<file path="src/rtl/timer_alarm_ctrl.sv">
// Multi-channel alarm scheduler on the shared microsecond stamp: per-channel
// one-shot/periodic compare, pending bits, maskable interrupt, UIBI slave.
module timer_alarm_ctrl #(
  parameter int NCH  = 4,
  parameter int XLEN = 32
) (
  input  logic            clk,
  input  logic            rst,
  input  logic [XLEN-1:0] stamp_i,
  input  logic            bus_req,
  input  logic            bus_wen,
  input  logic [31:0]     bus_addr,
  input  logic [XLEN-1:0] bus_dat_i,
  output logic [XLEN-1:0] bus_dat_o,
  output logic            bus_ready,
  output logic            intr,
  output logic [NCH-1:0]  fire_o
);

  localparam logic [3:0] IDX_CTRL  = 4'd0;
  localparam logic [3:0] IDX_PEND  = 4'd1;
  localparam logic [3:0] IDX_IMASK = 4'd2;
  localparam logic [3:0] IDX_STAMP = 4'd3;

  logic [NCH-1:0]  en, pend, imask;
  logic [XLEN-1:0] cmp [NCH];
  logic [XLEN-1:0] per [NCH];

  logic [NCH-1:0]  en_n, pend_n, imask_n;
  logic [XLEN-1:0] cmp_n [NCH];
  logic [XLEN-1:0] per_n [NCH];

  logic [XLEN-1:0] diff [NCH];
  logic [NCH-1:0]  due, fire;
  logic [XLEN-1:0] rdata;
  logic [3:0]      idx;
  logic            wr, rd;
  logic            unused_addr;

  assign idx         = bus_addr[5:2];
  assign wr          = bus_req & bus_wen;
  assign rd          = bus_req & ~bus_wen;
  assign bus_ready   = 1'b1;
  assign unused_addr = ^{bus_addr[31:6], bus_addr[1:0]};

  // Signed difference keeps the compare correct across stamp wrap for
  // deadlines within half the stamp range. A same-cycle CTRL/CMP write
  // overrides the expiry entirely.
  always_comb begin
    for (int i = 0; i < NCH; i++) begin
      diff[i] = stamp_i - cmp[i];
      due[i]  = en[i] & ~diff[i][XLEN-1];
      fire[i] = due[i] & ~(wr & ((idx == IDX_CTRL) || (idx == 4'(i + 4))));
    end
  end

  // NOTE: every comb output gets a default first so no path can infer a latch.
  always_comb begin
    en_n    = en;
    pend_n  = pend;
    imask_n = imask;
    for (int i = 0; i < NCH; i++) begin
      cmp_n[i] = cmp[i];
      per_n[i] = per[i];
      if (fire[i]) begin
        if (per[i] != '0) cmp_n[i] = cmp[i] + per[i];
        else              en_n[i]  = 1'b0;
      end
    end
    if (wr) begin
      case (idx)
        IDX_CTRL:  en_n    = bus_dat_i[NCH-1:0];
        IDX_PEND:  pend_n  = pend & ~bus_dat_i[NCH-1:0];
        IDX_IMASK: imask_n = bus_dat_i[NCH-1:0];
        default: begin
          for (int i = 0; i < NCH; i++) begin
            if (idx == 4'(i + 4)) cmp_n[i] = bus_dat_i;
            if (idx == 4'(i + 8)) per_n[i] = bus_dat_i;
          end
        end
      endcase
    end
    // A fire beats a same-cycle clearing write.
    pend_n = pend_n | fire;
  end

  always_comb begin
    rdata = '0;
    case (idx)
      IDX_CTRL:  rdata[NCH-1:0] = en;
      IDX_PEND:  rdata[NCH-1:0] = pend;
      IDX_IMASK: rdata[NCH-1:0] = imask;
      IDX_STAMP: rdata          = stamp_i;
      default: begin
        for (int i = 0; i < NCH; i++) begin
          if (idx == 4'(i + 4)) rdata = cmp[i];
          if (idx == 4'(i + 8)) rdata = per[i];
        end
      end
    endcase
  end

  always_ff @(posedge clk) begin
    if (!rst) begin
      en        <= '0;
      pend      <= '0;
      imask     <= '0;
      bus_dat_o <= '0;
      intr      <= 1'b0;
      fire_o    <= '0;
      // NOTE: the deadline/period arrays are reset too, since software reads them back as 0.
      for (int i = 0; i < NCH; i++) begin
        cmp[i] <= '0;
        per[i] <= '0;
      end
    end else begin
      en        <= en_n;
      pend      <= pend_n;
      imask     <= imask_n;
      fire_o    <= fire;
      intr      <= |(pend_n & imask_n);
      bus_dat_o <= rd ? rdata : '0;
      for (int i = 0; i < NCH; i++) begin
        cmp[i] <= cmp_n[i];
        per[i] <= per_n[i];
      end
    end
  end

endmodule
</file>
<file path="config.mk">
export PLATFORM = ihp-sg13g2
export DESIGN_NAME = timer_alarm_ctrl
export DESIGN_NICKNAME = d
export VERILOG_FILES = /design/src/rtl/timer_alarm_ctrl.sv
export SDC_FILE = /design/constraint.sdc
export NUM_CORES = 1
export LEC_CHECK = 0
export ABC_AREA = 1
export BUFFER_PORTS_ARGS = -buffer_cell sg13g2_buf_4
export CAP_MARGIN = 10
export CORE_MARGIN = 22
export CORE_UTILIZATION = 63
export CTS_BUF_LIST = sg13g2_buf_2 sg13g2_buf_4 sg13g2_buf_8
export CTS_CLUSTER_DIAMETER = 50
export DETAILED_ROUTE_END_ITERATION = 6
export PLACE_DENSITY = 0.9
export SETUP_SLACK_MARGIN = 0.5
export SLEW_MARGIN = 10
export SYNTH_ARGS = -nofsm -noshare
export SYNTH_HDL_FRONTEND = slang
export SYNTH_SLANG_ARGS = --single-unit
</file>
<file path="constraint.sdc">
create_clock -name clk -period 3.35 [get_ports clk]
set_clock_uncertainty 0.1 [all_clocks]
set_input_delay 0.335 -clock clk [delete_from_list [all_inputs] [get_ports clk]]
set_output_delay 0.335 -clock clk [all_outputs]
set_load 0.01 [all_outputs]
</file>
Word level (Yosys, flattened, before mapping)
Memories as Yosys holds them, arrays and structs flattened.
Cells that the tools add are included.
Widths: inputs -> output; s select.
{"block": "totals", "memories": 2, "ramBits": 256, "register_bits": 49, "word_cells": 128}
{"name": "cmp", "depth": 4, "width": 32, "read_ports": 4, "rd_ports_with_merged_regs": 0, "write_ports": 4, "line_no": "26", "rtl": "logic [XLEN-1:0] cmp [NCH];"}
{"name": "per", "depth": 4, "width": 32, "read_ports": 4, "rd_ports_with_merged_regs": 0, "write_ports": 4, "line_no": "27", "rtl": "logic [XLEN-1:0] per [NCH];"}
{"block": "classes", "n_reduce_logical": 12, "bitwise_logic": 35, "n_eq_ne": 11, "n_addsub": 8, "muxes": 54}
{"operator": "$mux 32", "count": 32}
{"operator": "$mux 128", "count": 4}
{"operator": "$add 32x32->32", "count": 4}
{"operator": "$reduce_bool 32->1", "count": 4}
{"operator": "$sub 32x32->32", "count": 4}
{"operator": "$pmux 28 s2", "count": 1}
{"operator": "$mux 4", "count": 6}
{"operator": "$eq 4x3->1 const B", "count": 4}
{"operator": "$eq 4x4->1 const B", "count": 4}
{"operator": "$pmux 4 s4", "count": 1}
{"operator": "$and 1x1->1", "count": 14}
{"operator": "$mux 1", "count": 10}
{"operator": "$not 1->1", "count": 9}
{"operator": "$and 4x4->4", "count": 2}
{"operator": "$eq 4x2->1 const B", "count": 2}
{"operator": "$or 1x1->1", "count": 8}
{"operator": "$eq 4x1->1 const B", "count": 1}
{"operator": "$logic_not 4->1", "count": 1}
{"operator": "$logic_or 1x1->1", "count": 4}
{"operator": "$not 4->4", "count": 1}
{"operator": "$or 4x4->4", "count": 1}
{"operator": "$reduce_or 4->1", "count": 1}
{"operator": "$reduce_or 3->1", "count": 1}
{"operator": "$reduce_and 2->1", "count": 1}

Depth between registers and ports, before layout
Gate-level depths: netlist of the first run.
{"block": "logic_depth", "word_depth": 10, "mapped_depth": 38, "ltp_nobuf": 37}

Least setup slack after synthesis of the first run
No wires, ideal clock.
{"block": "synth_path", "kind": "register -> register", "startpoint": "mem cmp[2][1]", "endpoint": "mem cmp[2][31]", "slack_ps": 444, "path_stages_with_launch": 38, "arrival_time_ps": 2684, "setup_ps": 122, "path_cell_list": "dfrbpq_1 buf_16 inv_8 nand2_2 a21oi_2 nand2_2 nand3_1 nand2_2 nand3_1 nand2_2 nand3_1 nand2_2 nand3_1 nand2_2 nand3_1 nand2_2 nand3_1 nand2_2 [2 not listed] nand3_1 nand2_2 nand3_1 nand2_2 nand3_1 nand2_2 nand3_1 nand2_2 nand3_1 nand2_2 nand3_1 nand2_2 nand3_1 nand3_1 nand3_1 nor2_2 nor2_2 a21oi_2"}
{"item": "start, declared", "line_no": "26"}

==> results of run 1 <==
power breakdown:
part,switching (uW),internal (uW),total [uW]
combinational,552,181,734
clock,1480,1800,3280
sequential,38.1,4980,5020
layer usage:
layer / GRT usage, % / up-vias / share of wire (%)
Metal1: - / 14500 / -
Metal2: 52.1 / 17000 / 31
Metal3: 30.4 / 7299 / 32
Metal4: 12.6 / 2552 / 31
Metal5: 0.393 / - / 5.9
metrics by stage:
stage	setup TNS, ns	cells
global route	-61.76	5082
floorplan	0	3649
finish	-68.92	5082
global placement	-0.0286	3830
detailed placement	-0.705	3830
CTS	-1.14	4804
worst paths after layout:
| kind | start | to | slack [ns] |
|---|---|---|---|
| setup / recovery | per[3][4] | cmp[3][8] | -1.33 |
| hold / removal | bus_dat_i[1] | per[1][1] | 0.12 |
| setup reg to reg | per[3][4] | cmp[3][8] | -1.33 |
| hold reg to reg | per[2][1] | per[2][1] | 0.24 |
registers in the layout (all words and copies together) (netlist names):
name	flops
cmp	128
per	128
bus_dat_o	32
en	4
fire_o	4
imask	4
pend	4
intr	1
layout make-up:
| class | count | area share [%] |
|---|---|---|
| tie cells | 306 | 3.87 |
| clock buffers | 79 | 3.24 |
| multi-input cells | 2282 | 37.3 |
| inverters | 524 | 5.54 |
| flip-flops and latches | 305 | 26.1 |
| repair buffers | 1558 | 23.5 |
| clock inverters | 28 | 0.490 |
cell families (layout without fill, tap and decap cells):
logic type / Yosys count / after routing / synth area share, %
other: 1 / 306 / 0.0175
flip-flops: 305 / 305 / 36.1
AND/OR/NAND/NOR: 1372 / 1372 / 27.6
AO/OA/AOI/OAI: 864 / 864 / 21.5
multiplexers: 1 / 1 / 0.0438
XOR/XNOR: 45 / 45 / 1.58
buffers and inverters: 756 / 2189 / 13.1
worst min-delay path: cells and delay by family:
| family | cells | cell delay, ns |
|---|---|---|
| AO/OA/AOI/OAI | 2 | 0.12 |
| buffers and inverters | 1 | 0.07 |
cells in the mapped netlist (all sizes together) (36+ instances only):
cell type and number:
buf 229, nor4 43, o21ai 311, nand2 716, a21oi 298, nand4 52
nor2 238, a221oi 150, xnor2 36, a22oi 91, nand3 165, inv 524
nand2b 84, dfrbpq 305
repair_timing:
| action | CTS | global route |
|---|---|---|
| cloned | 0 | 0 |
| resized for setup | 66 | 389 |
| hold buffers | 0 | 0 |
| pin swaps | 87 | 164 |
| setup endpoints to repair | 98 | 139 |
| setup buffers | 867 | 278 |
==> impl_metrics.json, run 1 <==
{
  "yosysTopAreaCell": "dfrbpq_1",
  "clock-sinks": 305,
  "grt_max_degree": 9,
  "critPathBufInv": 33,
  "power_leakage_uw": 1.10,
  "portBuffers": 108,
  "overflow": 0,
  "tightest_slew_ns": 0.703,
  "ys.flop_type": "dfrbpq_1",
  "violations": "design-rule violations, negative setup slack",
  "post-place-ws_ns": -0.179,
  "min_period_ns": 4.68,
  "holdWs_ns": 0.119,
  "ys_seq_area_share_pct": 36.1,
  "cts_buffer_depth": 3,
  "wirelength_mm": 211,
  "finalHoldViolCount": 0,
  "drt-initial-drc-count": 9676,
  "syn2layout_area_growth_pct": 38.7,
  "nFillCells": 1435,
  "synth_top_area_share_pct": 36.1,
  "layout_common_cells": "buf_1 (1151), nand2_1 (540), inv_1 (426)",
  "start_util_pct": 63.8,
  "die_w_microns": 300,
  "postLayoutSetupSlackWorst_ns": -1.33,
  "cp.depth": 42,
  "nNetsFinal": 5142,
  "post_drt_wl_per_cell_microns": 41.5,
  "ys_ff_latch": 305,
  "post-route-period-util_pct": 140,
  "track_usage_pct": 23.0,
  "power_density_mw_per_mm2": 157,
  "reg2regPathDepth": 42,
  "vias": 41400,
  "fmax_ghz": 0.214,
  "worstPathArrival_ns": 4.75,
  "io_pins": 138,
  "viasPerCell": 8.14,
  "multi_input_area_sq_mm": 0.0214,
  "setup_violations": 111,
  "criticalPathCategory": "reg2reg",
  "cpPeakStageDelay_ns": 0.29,
  "core_sq_mm": 0.0649,
  "peakVddDrop_uv": 6070,
  "wl_metal3_mm": 67.1,
  "seq_area_sq_mm": 0.0150,
  "antenna_found_initial": 0,
  "htreeDepth": 3,
  "drive_above_1_share_pct": 17.0,
  "post-route-util_pct": 88.5,
  "syn_avg_cell_area_sq_um": 12.4,
  "status": "finished, violations left",
  "final_antenna_net_count": 0,
  "design_area_sq_mm": 0.0574,
  "crit_path_top_delay_cell": "dfrbpq_1",
  "die-area_sq_mm": 0.0903,
  "grt_pass1_wl_mm": 236,
  "gp_congestion": 0.577,
  "crit_path_frequent_cell": "buf_1",
  "power_uw": 9030,
  "hold_class": "in2reg",
  "clkTransAtPathRegs_ns": 0.06,
  "finalMaxSlewViolations": 0,
  "root_buffer": "buf_8",
  "crit_path_end_kind": "flip-flop",
  "crit_path_start_kind": "flip-flop",
  "metal4_length_mm": 66.3,
  "cts_buffers": 65,
  "grt_pass1_vias": 31100,
  "wl_metal2_mm": 65.2,
  "clk_latency_ns": 0.39,
  "min_path_cells": 3,
  "crit_fanout": 3,
  "cpLargestDelayFamily": "buffers and inverters",
  "synth.distinct_cells": 38,
  "hpwl_mm": 92.2,
  "die_h_microns": 300,
  "cts_tree": "built",
  "max_slew_margin_pct": 72.0,
  "synth_area_sq_mm": 0.0414,
  "ys.warnings.count": 1,
  "final_common_cell": "buf_1",
  "taps": 0,
  "antenna_cells": 0,
  "num_rows": 67,
  "netlist_instances": 3344,
  "dr.pass1.iters": 7,
  "critical_path_required_ns": 3.43,
  "fanout_violations": 0,
  "drc": 563,
  "post_dp_cell_area_sq_mm": 0.0454,
  "synth_area_leaders": "dfrbpq_1 (36%), nand2_1 (11%), o21ai_1 (6.8%)",
  "maxCapViolCount": 0,
  "grt_setup_unrepaired": "yes"
}
No activity file was read; power rests on OpenSTA's default activity.
==> run 2, diff against run 1 <==
PLACE_DENSITY = 0.86   (was 0.9)
==> run 2 against run 1 <==
Net effect: the flow still finishes with violations (design-rule violations, negative setup slack); power is 4.1% lower; wire length is 20% lower; first-iteration DRC count is 38% lower; flip-flop and latch count stayed put; register-to-register slack better by 0.096 ns; maximum frequency is 2.1% higher; via count is 17% lower; sequential share of layout area is 1.6 points higher; sequential power hardly changed; die area stayed put; critical path depth is 7 higher; critical endpoint is now cmp[0][1].
==> impl_metrics.json, run 2 (same netlist as run 1, synthesis figures left out) <==
{
  "taps": 0,
  "critPathBufInv": 45,
  "power_density_mw_per_mm2": 160,
  "layout_common_cells": "buf_1 (807), nand2_1 (573), inv_1 (432)",
  "syn2layout_area_growth_pct": 30.7,
  "finalHoldViolCount": 0,
  "grt_max_degree": 9,
  "root_buffer": "buf_8",
  "grt_pass1_vias": 28300,
  "wirelength_mm": 168,
  "gp_congestion": 0.617,
  "die_h_microns": 300,
  "criticalPathCategory": "reg2reg",
  "hold_buffers": 0,
  "crit_path_start_kind": "flip-flop",
  "hpwl_mm": 96.3,
  "cts_buffers": 63,
  "finalMaxSlewViolations": 0,
  "core_sq_mm": 0.0649,
  "holdWs_ns": 0.0849,
  "min_path_cells": 3,
  "hold_class": "in2reg",
  "peakVddDrop_uv": 5290,
  "nFillCells": 2104,
  "clk_latency_ns": 0.35,
  "crit_fanout": 3,
  "die_w_microns": 300,
  "status": "finished, violations left",
  "fanout_violations": 0,
  "metal4_length_mm": 44.8,
  "cpLargestDelayFamily": "buffers and inverters",
  "clock-sinks": 305,
  "setup_violations": 59,
  "clkTransAtPathRegs_ns": 0.05,
  "cts_tree": "built",
  "reg2regPathDepth": 49,
  "grt_setup_unrepaired": "yes",
  "drt-initial-drc-count": 6035,
  "htreeDepth": 3,
  "overflow": 0,
  "drive_above_1_share_pct": 15.7,
  "viasPerCell": 7.40,
  "cpPeakStageDelay_ns": 0.30,
  "maxCapViolCount": 0,
  "final_common_cell": "buf_1",
  "die-area_sq_mm": 0.0903,
  "worstPathArrival_ns": 4.64,
  "antenna_found_initial": 0,
  "post-route-period-util_pct": 137,
  "track_usage_pct": 20.5,
  "power_uw": 8660,
  "post-place-ws_ns": -0.330,
  "drc": 17,
  "cts_buffer_depth": 3,
  "dr.pass1.iters": 7,
  "post_drt_wl_per_cell_microns": 36.2,
  "violations": "design-rule violations, negative setup slack",
  "power_leakage_uw": 1.17,
  "cp.depth": 49,
  "antenna_cells": 0,
  "max_slew_margin_pct": 76.0,
  "grt_pass1_wl_mm": 212,
  "critical_path_required_ns": 3.41,
  "portBuffers": 108,
  "reg_top3": "cmp (128), per (128), bus_dat_o (32)",
  "nNetsFinal": 4705,
  "wl_metal2_mm": 60.0,
  "vias": 34400,
  "postLayoutSetupSlackWorst_ns": -1.23,
  "num_rows": 67,
  "min_period_ns": 4.58,
  "io_pins": 138,
  "wl_metal3_mm": 58.1,
  "crit_path_end_kind": "flip-flop",
  "tightest_slew_ns": 0.602,
  "fmax_ghz": 0.218,
  "start_util_pct": 63.8,
  "final_antenna_net_count": 0,
  "crit_path_top_delay_cell": "a221oi_1",
  "crit_path_frequent_cell": "buf_2"
}
==> run 2: cell count changes in the layout (fill, tap and decap cells not counted), moves of 5 or more <==
cell	delta
nand2_2	-33
buf_2	-103
buf_1	-344
nand2_1	+33
buf_16	+5
inv_1	+6
==> run 2: worst register-to-register path, delay by kind of cell (launching register included) <==
family / cells / stage delay (ns)
flops: 1 / 0.26
xor+xnor: 1 / 0.10
compound gates: 1 / 0.30
simple gates: 2 / 0.19
buf+inv: 45 / 3.45
==> run 2: repair_timing <==
action	CTS	global route
pin swaps	79	119
gates resized for setup	75	248
setup endpoints to repair	119	139
setup buffers	605	96
==> run 2: metrics by stage <==
stage / TNS, ns / util (%) / area, sq um / instances
floorplan: 0 / - / 43700 / 3649
global placement: -0.267 / 70.0 / 45400 / 3839
detailed placement: -1.34 / 70.0 / 45400 / 3839
CTS: -1.11 / 80.3 / 52100 / 4552
global route: -32.11 / 83.4 / 54200 / 4648
finish: -26.49 / 83.4 / 54200 / 4648
==> run 2: final timing paths <==
check / from / end / slack (ns)
setup / recovery: cmp[0][1] / cmp[0][1] / -1.23
hold / removal: rst / per[1][31] / 0.08
setup reg to reg: cmp[0][1] / cmp[0][1] / -1.23
hold reg to reg: per[0][23] / per[0][23] / 0.22
==> run 2: metal layers <==
| metal | up-vias | GRT usage, % | share of wire [%] |
|---|---|---|---|
| Metal4 | 837 | 9.56 | 27 |
| Metal2 | 14900 | 47.8 | 36 |
| Metal5 | - | 0.591 | 3.1 |
| Metal3 | 5041 | 27.5 | 35 |
| Metal1 | 13600 | - | - |
==> run 2: where the power goes <==
group | internal [uW] | switching (uW)
Sequential | 4980 | 32.1
Combinational | 180 | 476
Clock | 1670 | 1330
==> run 2: area by class of cell <==
type	instances	area (sq um)	share of cell area, %
multi-input cells	2282	21300	39.3
flip-flops and latches	305	15000	27.7
repair buffers	1123	10500	19.3
inverters	524	3180	5.87
tie cells	306	2220	4.10
clock buffers	73	1720	3.18
clock inverters	35	290	0.536
==> run 3, diff against run 2 <==
ABC_CLOCK_PERIOD_IN_PS = 3350   (was default)
CTS_BUF_LIST = default   (was sg13g2_buf_2 sg13g2_buf_4 sg13g2_buf_8)
==> run 3 against run 2 <==
Net effect: the run still ends with design-rule violations, negative setup slack unresolved; critical path type unchanged; sequential power barely moved; power rose by 22%; count of clock-buffer cells in the layout rose by 6; core utilization rose by 8.8 points; clock power rose by 61%; worst setup slack got worse by 0.20 ns; cell area rose by 11%; sequential share of layout area fell by 2.6 points; critical path depth fell by 11.
==> impl_metrics.json, run 3 (same netlist as run 1, synthesis figures left out) <==
{
  "grt_setup_unrepaired": "yes",
  "maxCapViolCount": 0,
  "finalHoldViolCount": 0,
  "cpPeakStageDelay_ns": 0.26,
  "root_buffer": "buf_8",
  "fmax_ghz": 0.209,
  "grt_pass1_vias": 32700,
  "place_inst": 3839,
  "num_rows": 67,
  "layoutNonFillerInstCount": 5125,
  "post_dp_cell_area_sq_mm": 0.0454,
  "clkTransAtPathRegs_ns": 0.04,
  "antenna_found_initial": 0,
  "postLayoutSetupSlackWorst_ns": -1.43,
  "violations": "design-rule violations, negative setup slack",
  "cpLargestDelayFamily": "simple AND/OR/NAND/NOR gates",
  "die-area_sq_mm": 0.0903,
  "grt_max_degree": 9,
  "cts_buffers": 63,
  "die_h_microns": 300,
  "nFillCells": 1119,
  "grt_pass1_wl_mm": 257,
  "final_antenna_net_count": 0,
  "clk_latency_ns": 0.43,
  "post_drt_wl_per_cell_microns": 43.7,
  "final_common_cell": "buf_1",
  "hold_buffers": 0,
  "power_density_mw_per_mm2": 177,
  "antenna_cells": 0,
  "track_usage_pct": 25.1,
  "io_pins": 138,
  "viasPerCell": 8.25,
  "multi_input_area_sq_mm": 0.0215,
  "cts_buffer_depth": 3,
  "gp_congestion": 0.617,
  "reg_top3": "cmp (128), per (128), bus_dat_o (32)",
  "post-route-period-util_pct": 143,
  "min_period_ns": 4.78,
  "design_area_sq_mm": 0.0598,
  "r2r_slack_ns": -1.43,
  "power_leakage_uw": 1.05,
  "wl_metal3_mm": 69.6,
  "crit_path_top_delay_cell": "dfrbpq_1",
  "taps": 0,
  "finalMaxSlewViolations": 0,
  "syn2layout_area_growth_pct": 44.4,
  "post-route-util_pct": 92.2,
  "peakVddDrop_uv": 9890,
  "critPathBufInv": 4,
  "drive_above_1_share_pct": 17.6,
  "crit_path_start_kind": "flip-flop",
  "nNetsFinal": 5182,
  "crit_path_end_kind": "flip-flop",
  "vias": 42300,
  "cts_tree": "built",
  "layout_common_cells": "buf_1 (1151), nand2_1 (548), inv_1 (432)",
  "start_util_pct": 63.8,
  "die_w_microns": 300,
  "overflow": 0,
  "hpwl_mm": 96.3,
  "tightest_slew_ns": 0.684,
  "drt-initial-drc-count": 10200,
  "dr.pass1.iters": 7,
  "max_slew_margin_pct": 72.7,
  "crit_fanout": 3,
  "criticalPathCategory": "reg2reg",
  "hold_class": "in2reg",
  "seq_area_sq_mm": 0.0150,
  "critical_path_required_ns": 3.51,
  "status": "finished, violations left",
  "wirelength_mm": 224,
  "wl_metal2_mm": 69.9,
  "fanout_violations": 0,
  "crit_path_frequent_cell": "nand2_2",
  "setup_violations": 121,
  "portBuffers": 108,
  "core_sq_mm": 0.0649,
  "clock-sinks": 305,
  "metal4_length_mm": 70.6,
  "worstPathArrival_ns": 4.94,
  "htreeDepth": 3,
  "drc": 350
}
[run 3: cell count changes in the layout (fill, tap and decap cells not counted), moves of 6 or more]
| cell | change |
|---|---|
| a21oi_1 | -10 |
| dfrbpq_1 | -6 |
| nand2_1 | -25 |
| dfrbpq_2 | +6 |
| a21oi_2 | +10 |
| buf_8 | -11 |
| nand2_2 | +25 |
| buf_16 | +54 |
| buf_2 | +91 |
| buf_1 | +344 |
[run 3: what timing repair did]
item / CTS / global route
pin swaps: 49 / 143
setup endpoints to repair: 118 / 140
gates cloned: 0 / 0
gates resized for setup: 61 / 461
setup buffers: 979 / 199
[run 3: worst paths after layout]
path	from	to	cells past startpoint
worst min register to register	per[0][20]	per[0][20]	2
worst min-delay path	bus_dat_i[2]	per[1][2]	3
worst max register to register	per[2][2]	cmp[2][31]	38
worst max-delay path	per[2][2]	cmp[2][31]	38
[run 3: report_power, final]
part,total [uW],internal (uW),switching [uW]
clock network,4810,3090,1720
registers,5030,4990,39.0
logic,768,189,578
total,10600,8270,2330
[run 3: metrics by stage]
step	total power [uW]	TNS (ns)	worst slack, ns	hold slack, ns
finish	10600	-62.35	-1.43	0.0522
global route	10600	-57.75	-1.23	0.0560
CTS	10100	-0.713	-0.0829	0.0311
detailed placement	5610	-1.34	-0.330	0.211
global placement	5590	-0.267	-0.129	0.201
floorplan	5410	0	0.460	0.184
[run 3: final cells by class]
type,count,share of cell area [%]
clock buffer,79,5.37
sequential,305,25.0
inverter,524,5.33
tie,306,3.71
timing repair buffer,1600,24.3
multi-input combinational,2282,35.9
clock inverter,29,0.376
[run 3: routing by layer]
metal	up-vias	track usage [%]	share of wire, %
Metal1	14600	-	-
Metal2	17700	56.5	31
Metal4	2598	16.3	32
Metal5	-	1.00	6.1
Metal3	7438	31.2	31
[run 3: worst register-to-register path: cells and delay by family, from the launching register on]
| kind | cells | stage delay, ns |
|---|---|---|
| simple gates | 33 | 3.72 |
| buf+inv | 4 | 0.44 |
| flops | 1 | 0.26 |
| compound gates | 1 | 0.11 |
